File: src/rtl/output_uart_pkg.sv
// output_uart_pkg
// Shared types, ASCII constants and the binary-to-decimal helpers for the
// output_uart transmitter.
//   state_t     : per-frame UART state (IDLE, START, DATA, STOP)
//   bin_to_dec  : 8-bit binary -> {hundreds[1:0], tens[3:0], ones[3:0]}
//   char_sel    : character of a message for a given value and index 0..4

package output_uart_pkg;

    typedef enum logic [1:0] {
        IDLE,
        START,
        DATA,
        STOP
    } state_t;

    localparam logic [7:0] ASCII_ZERO = 8'h30;
    localparam logic [7:0] ASCII_CR   = 8'h0D;
    localparam logic [7:0] ASCII_LF   = 8'h0A;

    // Compare-subtract against 200/100, then 90 down to 10; the first tens
    // match wins, so the remainder is the ones digit.
    function automatic logic [9:0] bin_to_dec(input logic [7:0] bin);
        logic [7:0] rem;
        logic [1:0] h;
        logic [3:0] t;
        logic [3:0] o;
        rem = bin;
        h   = 2'd0;
        t   = 4'd0;
        if (rem >= 8'd200) begin
            h   = 2'd2;
            rem = rem - 8'd200;
        end else if (rem >= 8'd100) begin
            h   = 2'd1;
            rem = rem - 8'd100;
        end
        for (int unsigned k = 9; k >= 1; k--) begin
            if (t == 4'd0 && rem >= 8'(k * 10)) begin
                t   = 4'(k);
                rem = rem - 8'(k * 10);
            end
        end
        o = 4'(rem);
        return {h, t, o};
    endfunction

    // Index 0..2 are the decimal digits, 3 is CR, 4 is LF.
    function automatic logic [7:0] char_sel(input logic [7:0] v, input logic [2:0] idx);
        logic [9:0] d;
        logic [7:0] c;
        d = bin_to_dec(v);
        case (idx)
            3'd0:    c = ASCII_ZERO + {6'd0, d[9:8]};
            3'd1:    c = ASCII_ZERO + {4'd0, d[7:4]};
            3'd2:    c = ASCII_ZERO + {4'd0, d[3:0]};
            3'd3:    c = ASCII_CR;
            default: c = ASCII_LF;
        endcase
        return c;
    endfunction

endpackage

File: src/rtl/output_uart_if.sv
// output_uart_if
// CPU-side output bus plus the UART/LED outputs of output_uart.
//   cpu_clk_rise : one-clk strobe per rising edge of the CPU clock
//   out_en       : OUT instruction enable from control
//   bus          : CPU data bus
//   tx           : UART serial line, 8N1, idle high
//   busy         : a message is in progress
//   overrun      : sticky, a captured value was lost
//   value        : most recently captured byte (LEDs)
// modport master drives the CPU side; modport slave is the transmitter.

interface output_uart_if;

    logic       cpu_clk_rise;
    logic       out_en;
    logic [7:0] bus;
    logic       tx;
    logic       busy;
    logic       overrun;
    logic [7:0] value;

    modport master (
        output cpu_clk_rise,
        output out_en,
        output bus,
        input  tx,
        input  busy,
        input  overrun,
        input  value
    );

    modport slave (
        input  cpu_clk_rise,
        input  out_en,
        input  bus,
        output tx,
        output busy,
        output overrun,
        output value
    );

endinterface

File: src/rtl/output_uart_tx_byte.sv
// uart_tx_byte
// Single 8N1 frame transmitter with back-to-back chaining.
//   clk, rst_n : system clock, asynchronous active-low reset
//   start      : request a frame; accepted in IDLE or on the final stop cycle
//   data       : byte to send, sampled when start is accepted
//   done       : high on the last cycle of the stop bit
//   tx         : registered serial output, idle high
//   busy       : a frame is in progress

module uart_tx_byte
    import output_uart_pkg::*;
#(
    parameter int CLKS_PER_BIT = 234
) (
    input  logic       clk,
    input  logic       rst_n,
    input  logic       start,
    input  logic [7:0] data,
    output logic       done,
    output logic       tx,
    output logic       busy
);

    localparam int unsigned BAUD_W = (CLKS_PER_BIT > 2) ? $clog2(CLKS_PER_BIT) : 1;
    localparam logic [BAUD_W-1:0] BAUD_LAST = BAUD_W'(CLKS_PER_BIT - 1);

    state_t            state, state_d;
    logic [BAUD_W-1:0] baud_cnt, baud_d;
    logic [2:0]        bit_cnt, bit_d;
    logic [7:0]        shreg, sh_d;
    logic              tx_q, tx_d;
    logic              baud_end;

    always_ff @(posedge clk or negedge rst_n) begin
        if (!rst_n) begin
            state    <= IDLE;
            baud_cnt <= '0;
            bit_cnt  <= '0;
            shreg    <= '0;
            tx_q     <= 1'b1;
        end else begin
            state    <= state_d;
            baud_cnt <= baud_d;
            bit_cnt  <= bit_d;
            shreg    <= sh_d;
            tx_q     <= tx_d;
        end
    end

    always_comb begin
        baud_end = (baud_cnt == BAUD_LAST);
        state_d  = state;
        baud_d   = baud_cnt + BAUD_W'(1);
        bit_d    = bit_cnt;
        sh_d     = shreg;
        tx_d     = tx_q;
        done     = 1'b0;
        case (state)
            IDLE: begin
                baud_d = '0;
                tx_d   = 1'b1;
                if (start) begin
                    state_d = START;
                    tx_d    = 1'b0;
                    sh_d    = data;
                end
            end
            START: begin
                if (baud_end) begin
                    baud_d  = '0;
                    state_d = DATA;
                    bit_d   = 3'd0;
                    tx_d    = shreg[0];
                end
            end
            DATA: begin
                if (baud_end) begin
                    baud_d = '0;
                    if (bit_cnt == 3'd7) begin
                        state_d = STOP;
                        tx_d    = 1'b1;
                    end else begin
                        bit_d = bit_cnt + 3'd1;
                        sh_d  = {1'b0, shreg[7:1]};
                        tx_d  = shreg[1];
                    end
                end
            end
            default: begin // STOP
                if (baud_end) begin
                    done   = 1'b1;
                    baud_d = '0;
                    // A start on the last stop cycle chains the next frame
                    // with no idle gap.
                    if (start) begin
                        state_d = START;
                        tx_d    = 1'b0;
                        sh_d    = data;
                    end else begin
                        state_d = IDLE;
                        tx_d    = 1'b1;
                    end
                end
            end
        endcase
    end

    assign tx   = tx_q;
    assign busy = (state != IDLE);

endmodule

File: src/rtl/output_uart.sv
// output_uart
// Sends each byte written by the CPU OUT instruction as three ASCII decimal
// digits (optionally followed by CR LF) on a UART line, and shows the byte
// on the LEDs.
//   clk, rst_n : system clock, asynchronous active-low reset
//   io (slave) : cpu_clk_rise, out_en, bus in; tx, busy, overrun, value out
// Parameters: CLKS_PER_BIT (>= 2) clocks per bit, SEND_CRLF appends CR LF.

module output_uart
    import output_uart_pkg::*;
#(
    parameter int CLKS_PER_BIT = 234,
    parameter int SEND_CRLF    = 1
) (
    input  logic          clk,
    input  logic          rst_n,
    output_uart_if.slave  io
);

    localparam int unsigned NUM_CHARS = (SEND_CRLF != 0) ? 5 : 3;
    localparam logic [2:0]  LAST_IDX  = 3'(NUM_CHARS - 1);

    logic [7:0] work, work_d;
    logic [2:0] char_idx, idx_d;
    logic [7:0] pend, pend_d;
    logic       pend_v, pend_v_d;
    logic       launch, launch_d;
    logic       overrun_q, overrun_d;
    logic [7:0] value_q, value_d;

    logic       capture;
    logic       active;
    logic       last_done;
    logic       tx_start;
    logic [7:0] tx_data;
    logic       tx_done;
    logic       tx_busy;

    uart_tx_byte #(
        .CLKS_PER_BIT(CLKS_PER_BIT)
    ) u_tx (
        .clk   (clk),
        .rst_n (rst_n),
        .start (tx_start),
        .data  (tx_data),
        .done  (tx_done),
        .tx    (io.tx),
        .busy  (tx_busy)
    );

    always_ff @(posedge clk or negedge rst_n) begin
        if (!rst_n) begin
            work      <= '0;
            char_idx  <= '0;
            pend      <= '0;
            pend_v    <= 1'b0;
            launch    <= 1'b0;
            overrun_q <= 1'b0;
            value_q   <= '0;
        end else begin
            work      <= work_d;
            char_idx  <= idx_d;
            pend      <= pend_d;
            pend_v    <= pend_v_d;
            launch    <= launch_d;
            overrun_q <= overrun_d;
            value_q   <= value_d;
        end
    end

    always_comb begin
        capture   = io.out_en && io.cpu_clk_rise;
        // launch covers the cycle between an idle capture and the first
        // start bit, so a capture there is queued rather than restarting.
        active    = launch || tx_busy;
        last_done = tx_done && (char_idx == LAST_IDX);

        tx_start  = 1'b0;
        tx_data   = char_sel(work, char_idx);
        work_d    = work;
        idx_d     = char_idx;
        pend_d    = pend;
        pend_v_d  = pend_v;
        launch_d  = 1'b0;
        overrun_d = overrun_q;
        value_d   = capture ? io.bus : value_q;

        // Frame sequencing: first frame, next character, or next message.
        if (launch) begin
            tx_start = 1'b1;
            tx_data  = char_sel(work, 3'd0);
        end else if (tx_done && !last_done) begin
            tx_start = 1'b1;
            idx_d    = char_idx + 3'd1;
            tx_data  = char_sel(work, idx_d);
        end else if (last_done) begin
            if (pend_v) begin
                tx_start = 1'b1;
                work_d   = pend;
                idx_d    = 3'd0;
                pend_v_d = 1'b0;
                tx_data  = char_sel(pend, 3'd0);
            end else if (capture) begin
                tx_start = 1'b1;
                work_d   = io.bus;
                idx_d    = 3'd0;
                tx_data  = char_sel(io.bus, 3'd0);
            end
        end

        // Capture routing. On the final stop cycle the pending slot is being
        // drained, so a capture there refills it without an overrun.
        if (capture) begin
            if (!active) begin
                work_d   = io.bus;
                idx_d    = 3'd0;
                launch_d = 1'b1;
            end else if (!(last_done && !pend_v)) begin
                if (pend_v && !last_done) begin
                    overrun_d = 1'b1;
                end
                pend_d   = io.bus;
                pend_v_d = 1'b1;
            end
        end
    end

    assign io.busy    = tx_busy;
    assign io.overrun = overrun_q;
    assign io.value   = value_q;

endmodule

File: src/flat_wrapper.sv
// flat-port wrapper written by rule: the top's interface ports become plain ports
module output_uart_flat import output_uart_pkg::*;
#(
    parameter int CLKS_PER_BIT = 234,
    parameter int SEND_CRLF    = 1
)
  (clk, rst_n, io_cpu_clk_rise, io_out_en, io_bus, io_tx, io_busy, io_overrun, io_value);
  output_uart_if io_i ();
  input  logic clk;
  input  logic rst_n;
  input wire logic [$bits(io_i.cpu_clk_rise)-1:0] io_cpu_clk_rise;
  input wire logic [$bits(io_i.out_en)-1:0] io_out_en;
  input wire logic [$bits(io_i.bus)-1:0] io_bus;
  output wire logic [$bits(io_i.tx)-1:0] io_tx;
  output wire logic [$bits(io_i.busy)-1:0] io_busy;
  output wire logic [$bits(io_i.overrun)-1:0] io_overrun;
  output wire logic [$bits(io_i.value)-1:0] io_value;
  assign io_i.cpu_clk_rise = io_cpu_clk_rise;
  assign io_i.out_en = io_out_en;
  assign io_i.bus = io_bus;
  assign io_tx = io_i.tx;
  assign io_busy = io_i.busy;
  assign io_overrun = io_i.overrun;
  assign io_value = io_i.value;
  output_uart #(.CLKS_PER_BIT(CLKS_PER_BIT), .SEND_CRLF(SEND_CRLF)) u_core (.clk(clk), .rst_n(rst_n), .io(io_i));
endmodule
File: config.mk
export PLATFORM = ihp-sg13g2
export DESIGN_NAME = output_uart_flat
export DESIGN_NICKNAME = d
export VERILOG_FILES = /design/src/rtl/output_uart_pkg.sv /design/src/rtl/output_uart_if.sv /design/src/rtl/output_uart_tx_byte.sv /design/src/rtl/output_uart.sv /design/src/flat_wrapper.sv
export SDC_FILE = /design/constraint.sdc
export NUM_CORES = 1
export LEC_CHECK = 0
export BUFFER_PORTS_ARGS = -buffer_cell sg13g2_buf_2
export CORE_MARGIN = 20
export CORE_UTILIZATION = 65
export CTS_CLUSTER_DIAMETER = 80
export DETAILED_ROUTE_END_ITERATION = 10
export GPL_TIMING_DRIVEN = 0
export PLACE_DENSITY = 0.85
export SYNTH_ARGS = -nofsm -noshare
export SYNTH_HDL_FRONTEND = slang
export SYNTH_SLANG_ARGS = --single-unit
File: constraint.sdc
create_clock -name clk -period 7 [get_ports clk]
set_clock_uncertainty 0.2 [all_clocks]
set_input_delay 1.4 -clock clk [delete_from_list [all_inputs] [get_ports clk]]
set_output_delay 1.4 -clock clk [all_outputs]
set_load 0.01 [all_outputs]
==> results.sh, run 1 <==
export IMPL_number_of_buffers_added_on_ports=22
export IMPL_post_place_ws_ns=4.05
export IMPL_die_height_um=151
export IMPL_tritoncts_num_buffers=9
export IMPL_route_antenna_remaining_nets=0
export IMPL_drc_markers=0
export IMPL_tap_cells=0
export IMPL_worst_slew_pin_slew_ns=0.372
export IMPL_critPathSlowestCell="sg13g2_dfrbpq_1"
export IMPL_vias=4650
export IMPL_fin_crit_sh_pct=42.6
export IMPL_clk_insertion_delay_late_ns=0.24
export IMPL_post_route_worst_setup_slack_ns=4.01
export IMPL_power_density_nw_per_um2=62.8
export IMPL_clock_tree_htree_level_count=3
export IMPL_tritoncts_num_sinks=50
export IMPL_grt_metal2_usage_pct=26.5
export IMPL_timing_critical_path_max_delay_family="buffers and inverters"
export IMPL_place_gp_congestion=0.496
export IMPL_mappedNetlistNets=607
export IMPL_ir_drop_uv=1360
export IMPL_final_cells=669
export IMPL_critical_path_startpoint="u_core.work[5]"
export IMPL_critPathBufInv=9
export IMPL_post_cts_hold_buffer_count=0
export IMPL_synth_distinct_cells=39
export IMPL_postCtsSetupRepairBufs=0
export IMPL_end_kind="flip-flop"
export IMPL_number_of_global_route_vias_before_repair=4423
export IMPL_die_w_um=151
export IMPL_globalRoute_busiestLayer="Metal2"
export IMPL_io_pins=23
export IMPL_count_of_routing_violations_after_the_opening_detailed_route_iteration=468
export IMPL_stdcell_area_um2=8570
export IMPL_layout_drive_gt1_share_pct=11.2
export IMPL_setup_total_negative_slack_ns=0
export IMPL_drv_fanout=0
export IMPL_finalPower_mw=0.539
export IMPL_synth_largest_type_area_fraction_pct=30.9
export IMPL_cts_path_max_buffers=2
export IMPL_power_switching_mw=0.0856
export IMPL_type_of_the_setup_path_with_the_least_slack="flip-flop to flip-flop"
export IMPL_start_util_pct=68.2
export IMPL_hold_viol=0
export IMPL_r2r_setup_slack_ns=4.01
export IMPL_synth_area_per_cell_um2=13.3
export IMPL_whs_ns=0.0975
export IMPL_ys_dominant_reg_cell="sg13g2_dfrbpq_1"
export IMPL_critical_path_cell_chain="buf_8, buf_1, buf_8, buf_1, buf_4, buf_1, a22oi_1, o21ai_1, nor4_1, a221oi_1, buf_4, buf_1, and2_1, buf_8, nand4_1, a21oi_1, o21ai_1, a21o_1, a221oi_1"
export IMPL_reg_to_reg_start="u_core.work[5]"
export IMPL_groute_usage_overall_pct=9.96
export IMPL_dpl_hpwl_um=13100
export IMPL_post_synth_inst_count=595
export IMPL_area_overhead_vs_synth_pct=7.95
export IMPL_status="finished clean"
export IMPL_hold_start="u_core.io.overrun"
export IMPL_clk_root_buffer_cell="sg13g2_buf_4"
export IMPL_synth_largest_area_cell="sg13g2_dfrbpq_1"
export IMPL_clk_pin_slew_worst_paths_ns=0.05
export IMPL_gr_usage_metal3_pct=14.5
export IMPL_die_area_um2=22700
export IMPL_postPlaceCellArea_um2=8410
export IMPL_fmax_mhz=335
export IMPL_maxSlewViolCount=0
export IMPL_worstHoldPathType="flip-flop to flip-flop"
export IMPL_netlist_area_um2=7940
export IMPL_power_share_combinational_pct=5.5
export IMPL_finish_utilization_pct=73.7
export IMPL_num_rows=28
export IMPL_finalWirelength_um=16400
export IMPL_core_area_um2=11600
export IMPL_synth_seq_area_share_pct=30.9
export IMPL_setup_repair_after_global_routing_missed_its_margin="no"
export IMPL_drt_pre_antenna_iters=5
export IMPL_seqPwrFrac_pct=73.2
export IMPL_finalSetupViolations=0
export IMPL_worst_setup_path_start_kind="flip-flop"
export IMPL_ys_ff_latch=50
export IMPL_final_period_minus_worst_setup_slack_ns=2.99
export IMPL_p_leak_nw=238
export IMPL_groute_layer_metal4_usage_pct=0.310
export IMPL_power_clock_fraction_pct=21.3
export IMPL_nNetsFinal=677
export IMPL_worst_ep_arrival_time_ns=2.88
export IMPL_path_max_fanout=8
export IMPL_post_cts_resized=0
export IMPL_placedCellCount=654
export IMPL_yosysMostFrequentCell="sg13g2_nor2_1"
export IMPL_routed_via_density=6.95
export IMPL_relative_slew_slack_pct=85.2
export IMPL_crit_top_cell="sg13g2_buf_1"
export IMPL_maxCapViolCount=0
export IMPL_cell_internal_pwr_mw=0.453
export IMPL_grt_remaining_overflow=0
export IMPL_initial_antenna_violation_count=0
export IMPL_yosysWarningCount=1
export IMPL_clock_tree_from_tritoncts="done"
export IMPL_yosys_top_cells_count="sg13g2_nor2_1, sg13g2_a21oi_1, sg13g2_o21ai_1, sg13g2_nand2_1, sg13g2_dfrbpq_1"
export IMPL_wl_per_cell_um=24.5
export IMPL_grt_pass1_wl_um=26700
export IMPL_synth_area_top_cells="sg13g2_dfrbpq_1, sg13g2_a21oi_1, sg13g2_o21ai_1"
export IMPL_cp_required_ns=6.89
export IMPL_cp_slowest_stage_delay_ns=0.19
export IMPL_power_share_switching_pct=15.9
export IMPL_pin_count_of_the_biggest_net_entering_global_routing=9
export IMPL_n_antenna_cell=0
==> flip-flops by register name, summed over array words and instances, names as in the netlist <==
register	count
u_core.char_idx	3
u_core.u_tx.state	2
u_core.u_tx.tx	1
u_core.work	8
u_core.u_tx.shreg	6
u_core.u_tx.bit_cnt	3
u_core.io.value	8
u_core.u_tx.baud_cnt	8
u_core.io.overrun	1
u_core.pend_v	1
u_core.launch	1
u_core.pend	8
==> cell families (layout without fill, tap and decap cells) <==
group                  count (synthesis)  count (layout)  synth area share (%)
AO/OA/AOI/OAI                        169             169                  22.0
AND/OR/NAND/NOR                      274             274                  31.0
multiplexers                          17              17                  3.89
flip-flops                            50              50                  30.9
buffers and inverters                 72             146                  9.94
XOR/XNOR                              13              13                  2.38
==> path summary, 6_finish.rpt <==
kind,depth (start not counted),end
min in group asynchronous,2,u_core.work[0]
worst max-delay path,19,u_core.u_tx.shreg[2]
worst max register to register,19,u_core.u_tx.shreg[2]
worst min register to register,1,u_core.io.overrun
worst min-delay path,1,u_core.io.overrun
max in group asynchronous,4,u_core.pend[4]
==> worst reg2reg max path: stages (launching register included) <==
cell and delay (ns):
sg13g2_dfrbpq_1 0.19, sg13g2_buf_8 0.07, sg13g2_buf_1 0.18, sg13g2_buf_8 0.13
sg13g2_buf_1 0.15, sg13g2_buf_4 0.15, sg13g2_buf_1 0.16, sg13g2_a22oi_1 0.14
sg13g2_o21ai_1 0.11, sg13g2_nor4_1 0.06, sg13g2_a221oi_1 0.11, sg13g2_buf_4 0.14
sg13g2_buf_1 0.16, sg13g2_and2_1 0.14, sg13g2_buf_8 0.08, sg13g2_nand4_1 0.14
sg13g2_a21oi_1 0.18, sg13g2_o21ai_1 0.10, sg13g2_a21o_1 0.14, sg13g2_a221oi_1 0.12
==> power groups by stage <==
| stage | clock network, mW | logic (mW) | registers [mW] |
|---|---|---|---|
| final | 0.114 | 0.0297 | 0.394 |
| after global routing | 0.124 | 0.0324 | 0.395 |
| after CTS | 0.115 | 0.0299 | 0.394 |
| after detailed placement | 0 | 0.0295 | 0.399 |
| after global placement | 0 | 0.0269 | 0.399 |
| after floorplan | 0 | 0.0121 | 0.399 |
==> area by class of cell <==
type                       count  area [um^2]
sequential                    50         2450
multi-input combinational    473         4700
buffer                        47          648
clock inverter                 6         32.7
fill                         572         3060
clock buffer                   9          131
timing repair buffer          59          468
inverter                      25          142
==> metal layers <==
metal   routed length [um]  vias to the layer above
Metal5                  24                        -
Metal4                 996                        9
Metal3                6870                      226
Metal2                8490                     2141
Metal1                   -                     2274
==> placed cells by master (no fill, tap or decap), drive strengths merged, types with 14 or more instances in the layout <==
cell      n
a22oi    14
nor2b    14
dfrbpq   50
buf     115
mux2     17
a21o     21
nand3    24
inv      31
nand2b   21
nor3     26
nor2     64
nand2    54
a21oi    62
a221oi   18
and2     18
o21ai    54
No activity file was read; power rests on OpenSTA's default activity.
==> inputs of run 2 (changes only) <==
--- a/config.mk
+++ b/config.mk
@@ -7,11 +7,11 @@
 export LEC_CHECK = 0
 export BUFFER_PORTS_ARGS = -buffer_cell sg13g2_buf_2
 export CORE_MARGIN = 20
-export CORE_UTILIZATION = 65
+export CORE_UTILIZATION = 57
 export CTS_CLUSTER_DIAMETER = 80
 export DETAILED_ROUTE_END_ITERATION = 10
 export GPL_TIMING_DRIVEN = 0
-export PLACE_DENSITY = 0.85
+export PLACE_DENSITY = 0.79
 export SYNTH_ARGS = -nofsm -noshare
 export SYNTH_HDL_FRONTEND = slang
 export SYNTH_SLANG_ARGS = --single-unit
==> constraint.sdc (replaced) <==
create_clock -name clk -period 2.4 [get_ports clk]
set_clock_uncertainty 0.2 [all_clocks]
set_input_delay 0.48 -clock clk [delete_from_list [all_inputs] [get_ports clk]]
set_output_delay 0.48 -clock clk [all_outputs]
set_load 0.01 [all_outputs]
==> results.sh, run 2 (same netlist as run 1, synthesis figures left out) <==
export IMPL_core_area_um2=13300
export IMPL_finalWirelength_um=18600
export IMPL_die_w_um=158
export IMPL_path_max_fanout=7
export IMPL_worst_slew_pin_slew_ns=0.392
export IMPL_wl_per_cell_um=26.0
export IMPL_worst_ep_arrival_time_ns=2.46
export IMPL_num_rows=30
export IMPL_pin_count_of_the_biggest_net_entering_global_routing=9
export IMPL_r2r_setup_slack_ns=-0.15
export IMPL_routed_via_density=7.09
export IMPL_die_area_um2=25000
export IMPL_hold_viol=0
export IMPL_number_of_global_route_vias_before_repair=4906
export IMPL_cell_internal_pwr_mw=1.32
export IMPL_power_clock_fraction_pct=21.3
export IMPL_multi_input_area_um2=4800
export IMPL_tritoncts_num_buffers=9
export IMPL_worst_setup_path_start_kind="flip-flop"
export IMPL_layout_cells_most_common="sg13g2_buf_1"
export IMPL_relative_slew_slack_pct=84.4
export IMPL_post_place_ws_ns=-0.526
export IMPL_reg2regPathDepth=17
export IMPL_drv_fanout=0
export IMPL_place_gp_congestion=0.502
export IMPL_clk_insertion_delay_late_ns=0.24
export IMPL_dpl_hpwl_um=12800
export IMPL_finish_utilization_pct=69.8
export IMPL_fmax_mhz=392
export IMPL_power_share_combinational_pct=5.4
export IMPL_clk_pin_slew_worst_paths_ns=0.06
export IMPL_tap_cells=0
export IMPL_violations_in_the_final_reports="negative setup slack"
export IMPL_maxSlewViolCount=0
export IMPL_seq_area_um2=2460
export IMPL_rr_endpoint="u_core.u_tx.shreg[1]"
export IMPL_power_share_switching_pct=15.8
export IMPL_post_cts_hold_buffer_count=0
export IMPL_cp_required_ns=2.31
export IMPL_power_switching_mw=0.248
export IMPL_placedCellCount=654
export IMPL_grt_remaining_overflow=0
export IMPL_finalSetupViolations=4
export IMPL_clock_tree_from_tritoncts="done"
export IMPL_layout_drive_gt1_share_pct=16.2
export IMPL_power_density_nw_per_um2=169
export IMPL_reg_to_reg_start="u_core.work[7]"
export IMPL_area_overhead_vs_synth_pct=17.2
export IMPL_maxCapViolCount=0
export IMPL_n_antenna_cell=0
export IMPL_route_antenna_remaining_nets=0
export IMPL_ir_drop_uv=7480
export IMPL_critical_path_startpoint="u_core.work[7]"
export IMPL_fin_crit_sh_pct=106
export IMPL_seqPwrFrac_pct=73.3
export IMPL_final_period_minus_worst_setup_slack_ns=2.55
export IMPL_endpoint="u_core.u_tx.shreg[1]"
export IMPL_stdcell_area_um2=9300
export IMPL_setup_total_negative_slack_ns=-0.502
export IMPL_post_route_worst_setup_slack_ns=-0.150
export IMPL_postPlaceCellArea_um2=8410
export IMPL_finalPower_mw=1.57
export IMPL_whs_ns=0.0957
export IMPL_final_cells=716
export IMPL_initial_antenna_violation_count=0
export IMPL_groute_usage_overall_pct=10.1
export IMPL_vias=5075
export IMPL_tritoncts_num_sinks=50
export IMPL_clk_root_buffer_cell="sg13g2_buf_4"
export IMPL_io_pins=23
export IMPL_number_of_buffers_added_on_ports=22
export IMPL_p_leak_nw=317
export IMPL_setup_repair_after_global_routing_missed_its_margin="yes"
export IMPL_fill_cells=646
export IMPL_die_height_um=158
export IMPL_nNetsFinal=724
export IMPL_status="complete, but fails checks"
export IMPL_type_of_the_setup_path_with_the_least_slack="flip-flop to flip-flop"
export IMPL_final_cell_mix="sg13g2_buf_1, sg13g2_nor2_1, sg13g2_a21oi_1"
export IMPL_grt_pass1_wl_um=29700
export IMPL_drc_markers=0
export IMPL_start_util_pct=59.5
export IMPL_worstHoldPathType="flip-flop to flip-flop"
export IMPL_drt_pre_antenna_iters=4
export IMPL_end_kind="flip-flop"
export IMPL_count_of_routing_violations_after_the_opening_detailed_route_iteration=479
export IMPL_clock_tree_htree_level_count=3
export IMPL_cts_path_max_buffers=2
## run 2: cell count changes in the layout (fill, tap and decap cells not counted), sizes merged
cell / change
buf: +47
## run 2: critical path: stages (launching register included)
cell,delay (ns)
sg13g2_dfrbpq_2,0.22
sg13g2_buf_8,0.10
sg13g2_buf_16,0.07
sg13g2_a21o_1,0.11
sg13g2_a221oi_1,0.20
sg13g2_buf_4,0.17
sg13g2_buf_8,0.08
sg13g2_nor3_2,0.03
sg13g2_a221oi_1,0.21
sg13g2_buf_4,0.17
sg13g2_or2_1,0.11
sg13g2_buf_8,0.09
sg13g2_buf_1,0.08
sg13g2_nand3_1,0.07
sg13g2_and4_1,0.14
sg13g2_and3_1,0.09
sg13g2_or4_1,0.20
sg13g2_o21ai_1,0.09
## run 2: timing repair
action / 4_1_cts / 5_1_grt
hold endpoints to repair: 0 / 0
endpoints found under the setup margin: 4 / 4
pin swaps: 36 / 16
gates resized for setup: 57 / 13
setup buffers: 44 / 7
## run 2: per-layer routing
metal / GRT usage (%) / wire (um) / up-vias / share of wire [%]
Metal5: 0 / 90 / - / 0.48
Metal2: 26.4 / 8950 / 2298 / 48
Metal3: 14.8 / 7610 / 376 / 41
Metal1: - / - / 2384 / -
Metal4: 0.819 / 1980 / 17 / 11
## run 2: power by group through the flow
stage | clock, mW | combinational, mW | sequential [mW]
after CTS | 0.341 | 0.0856 | 1.15
after global routing | 0.373 | 0.0924 | 1.15
after global placement | 0 | 0.0789 | 1.16
after floorplan | 0 | 0.0351 | 1.16
final | 0.334 | 0.0848 | 1.15
after detailed placement | 0 | 0.0847 | 1.16
## run 2: final cells by class
cell class | instances | share of cell area [%]
clock buffers | 9 | 1.40
clock inverters | 6 | 0.351
flip-flops and latches | 50 | 26.4
plain buffers | 43 | 6.38
multi-input cells | 473 | 51.6
repair buffers | 110 | 12.3
inverters | 25 | 1.58
## run 2: worst min-delay path by stage
stage | start | to | slack, ns | cells after the start
final | u_core.io.overrun | u_core.io.overrun | 0.1 | 1
after global routing | u_core.io.overrun | u_core.io.overrun | 0.11 | 1
after CTS | u_core.io.overrun | u_core.io.overrun | 0.1 | 1
after detailed placement | u_core.io.overrun | u_core.io.overrun | 0.08 | 1
after global placement | u_core.io.value[7] | u_core.io.value[7] | 0.08 | 2
after floorplan | u_core.u_tx.shreg[4] | u_core.u_tx.shreg[4] | 0.07 | 2
==> inputs of run 3 (changes only) <==
--- a/config.mk
+++ b/config.mk
@@ -11,6 +11,7 @@
 export CTS_CLUSTER_DIAMETER = 80
 export DETAILED_ROUTE_END_ITERATION = 10
 export GPL_TIMING_DRIVEN = 0
+export HOLD_SLACK_MARGIN = 0.1
 export PLACE_DENSITY = 0.79
 export SYNTH_ARGS = -nofsm -noshare
 export SYNTH_HDL_FRONTEND = slang
==> results.sh, run 3 (same netlist as run 1, synthesis figures left out) <==
export IMPL_setup_repair_after_global_routing_missed_its_margin="yes"
export IMPL_metal4RoutedLength_um=2040
export IMPL_num_rows=30
export IMPL_route_antenna_remaining_nets=0
export IMPL_final_cell_mix="sg13g2_buf_1, sg13g2_nor2_1, sg13g2_a21oi_1"
export IMPL_hold_viol=0
export IMPL_routed_length_on_metal3_um=7590
export IMPL_groute_usage_overall_pct=10.2
export IMPL_type_of_the_setup_path_with_the_least_slack="flip-flop to flip-flop"
export IMPL_setup_total_negative_slack_ns=-0.558
export IMPL_crit_top_cell="sg13g2_buf_8"
export IMPL_cp_slowest_stage_delay_ns=0.22
export IMPL_post_place_ws_ns=-0.526
export IMPL_path_max_fanout=7
export IMPL_worstHoldPathCells=2
export IMPL_end_kind="flip-flop"
export IMPL_dpl_hpwl_um=12800
export IMPL_worstHoldPathType="flip-flop to flip-flop"
export IMPL_worst_slew_pin_slew_ns=0.414
export IMPL_routed_via_density=7.14
export IMPL_vias=5118
export IMPL_tritoncts_num_buffers=9
export IMPL_post_route_worst_setup_slack_ns=-0.169
export IMPL_fin_crit_sh_pct=107
export IMPL_stdcell_area_um2=9320
export IMPL_wl_per_cell_um=26.0
export IMPL_violations_in_the_final_reports="negative setup slack"
export IMPL_initial_antenna_violation_count=0
export IMPL_whs_ns=0.0999
export IMPL_clock_tree_htree_level_count=3
export IMPL_reg2regPathDepth=17
export IMPL_core_area_um2=13300
export IMPL_fill_cells=643
export IMPL_tritoncts_num_sinks=50
export IMPL_number_of_buffers_added_on_ports=22
export IMPL_cts_path_max_buffers=2
export IMPL_drt_metal2_wl_um=8920
export IMPL_critical_path_cell_chain="buf_8, buf_16, a21o_1, a221oi_1, buf_4, buf_8, nor3_2, a221oi_1, buf_4, or2_1, buf_8, buf_1, a22oi_1, and4_1, and3_1, or4_1, o21ai_1"
export IMPL_grt_remaining_overflow=0
export IMPL_status="complete, but fails checks"
export IMPL_finalWirelength_um=18700
export IMPL_dr_max_layer_used="Metal5"
export IMPL_clk_pin_slew_worst_paths_ns=0.06
export IMPL_worst_ep_arrival_time_ns=2.48
export IMPL_io_pins=23
export IMPL_die_area_um2=25000
export IMPL_die_w_um=158
export IMPL_n_antenna_cell=0
export IMPL_worst_setup_path_start_kind="flip-flop"
export IMPL_clk_insertion_delay_late_ns=0.24
export IMPL_count_of_routing_violations_after_the_opening_detailed_route_iteration=516
export IMPL_layout_cells_most_common="sg13g2_buf_1"
export IMPL_pin_count_of_the_biggest_net_entering_global_routing=9
export IMPL_nNetsFinal=725
export IMPL_finalSetupViolations=4
export IMPL_maxSlewViolCount=0
export IMPL_clock_tree_from_tritoncts="done"
export IMPL_critPathSlowestCell="sg13g2_dfrbpq_2"
export IMPL_p_leak_nw=317
export IMPL_cp_required_ns=2.31
export IMPL_grt_pass1_wl_um=29800
export IMPL_number_of_global_route_vias_before_repair=4918
export IMPL_power_density_nw_per_um2=168
export IMPL_start_util_pct=59.5
export IMPL_drt_pre_antenna_iters=5
export IMPL_maxCapViolCount=0
export IMPL_area_overhead_vs_synth_pct=17.4
export IMPL_ir_drop_uv=7470
export IMPL_die_height_um=158
export IMPL_clk_root_buffer_cell="sg13g2_buf_4"
export IMPL_relative_slew_slack_pct=83.5
export IMPL_drv_fanout=0
export IMPL_postPlaceCellArea_um2=8410
export IMPL_fmax_mhz=389
export IMPL_layout_drive_gt1_share_pct=16.2
export IMPL_final_period_minus_worst_setup_slack_ns=2.57
export IMPL_place_gp_congestion=0.502
export IMPL_drc_markers=0
export IMPL_tap_cells=0
## run 3: cell types whose count changed in the layout (fill, tap and decap cells not counted)
cell,before,now
sg13g2_dlygate4sd3_1,0,1
## run 3: metrics by stage
stage / utilization [%] / power, mW / std cells
2_1_floorplan: - / 1.20 / 595
3_3_place_gp: 61.0 / 1.24 / 617
3_5_place_dp: 63.0 / 1.25 / 654
4_1_cts: 69.1 / 1.58 / 711
5_1_grt: 69.9 / 1.62 / 717
6_report: 69.9 / 1.57 / 717
## run 3: final cells by class
| class | count | area (um^2) | area share, % |
|---|---|---|---|
| sequential | 50 | 2460 | 26.4 |
| multi-input combinational | 473 | 4800 | 51.5 |
| clock buffer | 9 | 131 | 1.40 |
| timing repair buffer | 111 | 1160 | 12.5 |
| inverter | 25 | 147 | 1.58 |
| clock inverter | 6 | 32.7 | 0.350 |
| buffer | 43 | 593 | 6.37 |
## run 3: timing repair
| action | in CTS | in global routing |
|---|---|---|
| setup buffers | 44 | 7 |
| endpoints found under the hold margin | 1 | 0 |
| pin swaps | 36 | 16 |
| hold buffers | 1 | 0 |
| resized for setup | 57 | 13 |
| setup endpoints to repair | 4 | 4 |
## run 3: metal layers
metal   track usage (%)  vias up
Metal1                -     2386
Metal2             26.5     2317
Metal3             14.8      399
Metal4            0.819       16
Metal5                0        -
## run 3: power by group
group	total (mW)	switching, mW	internal [mW]
combinational	0.0845	0.0426	0.0418
sequential	1.15	0.0171	1.13
clock	0.334	0.187	0.146
total	1.57	0.247	1.32
## run 3: path summary, 6_finish.rpt
kind | startpoint | endpoint | slack, ns
setup / recovery | u_core.work[7] | u_core.u_tx.shreg[1] | -0.17
hold / removal | u_core.u_tx.shreg[4] | u_core.u_tx.shreg[4] | 0.1
setup reg to reg | u_core.work[7] | u_core.u_tx.shreg[1] | -0.17
hold reg to reg | u_core.u_tx.shreg[4] | u_core.u_tx.shreg[4] | 0.1
max in group asynchronous | rst_n | u_core.pend[2] | 0.76
min in group asynchronous | rst_n | u_core.work[5] | 0.41
## run 3: worst max-delay path, delay by kind of cell, from the launching register on
family,cells,cell delay (ns)
buffers and inverters,7,0.77
AO/OA/AOI/OAI,5,0.70
AND/OR/NAND/NOR,5,0.58
flip-flops,1,0.22
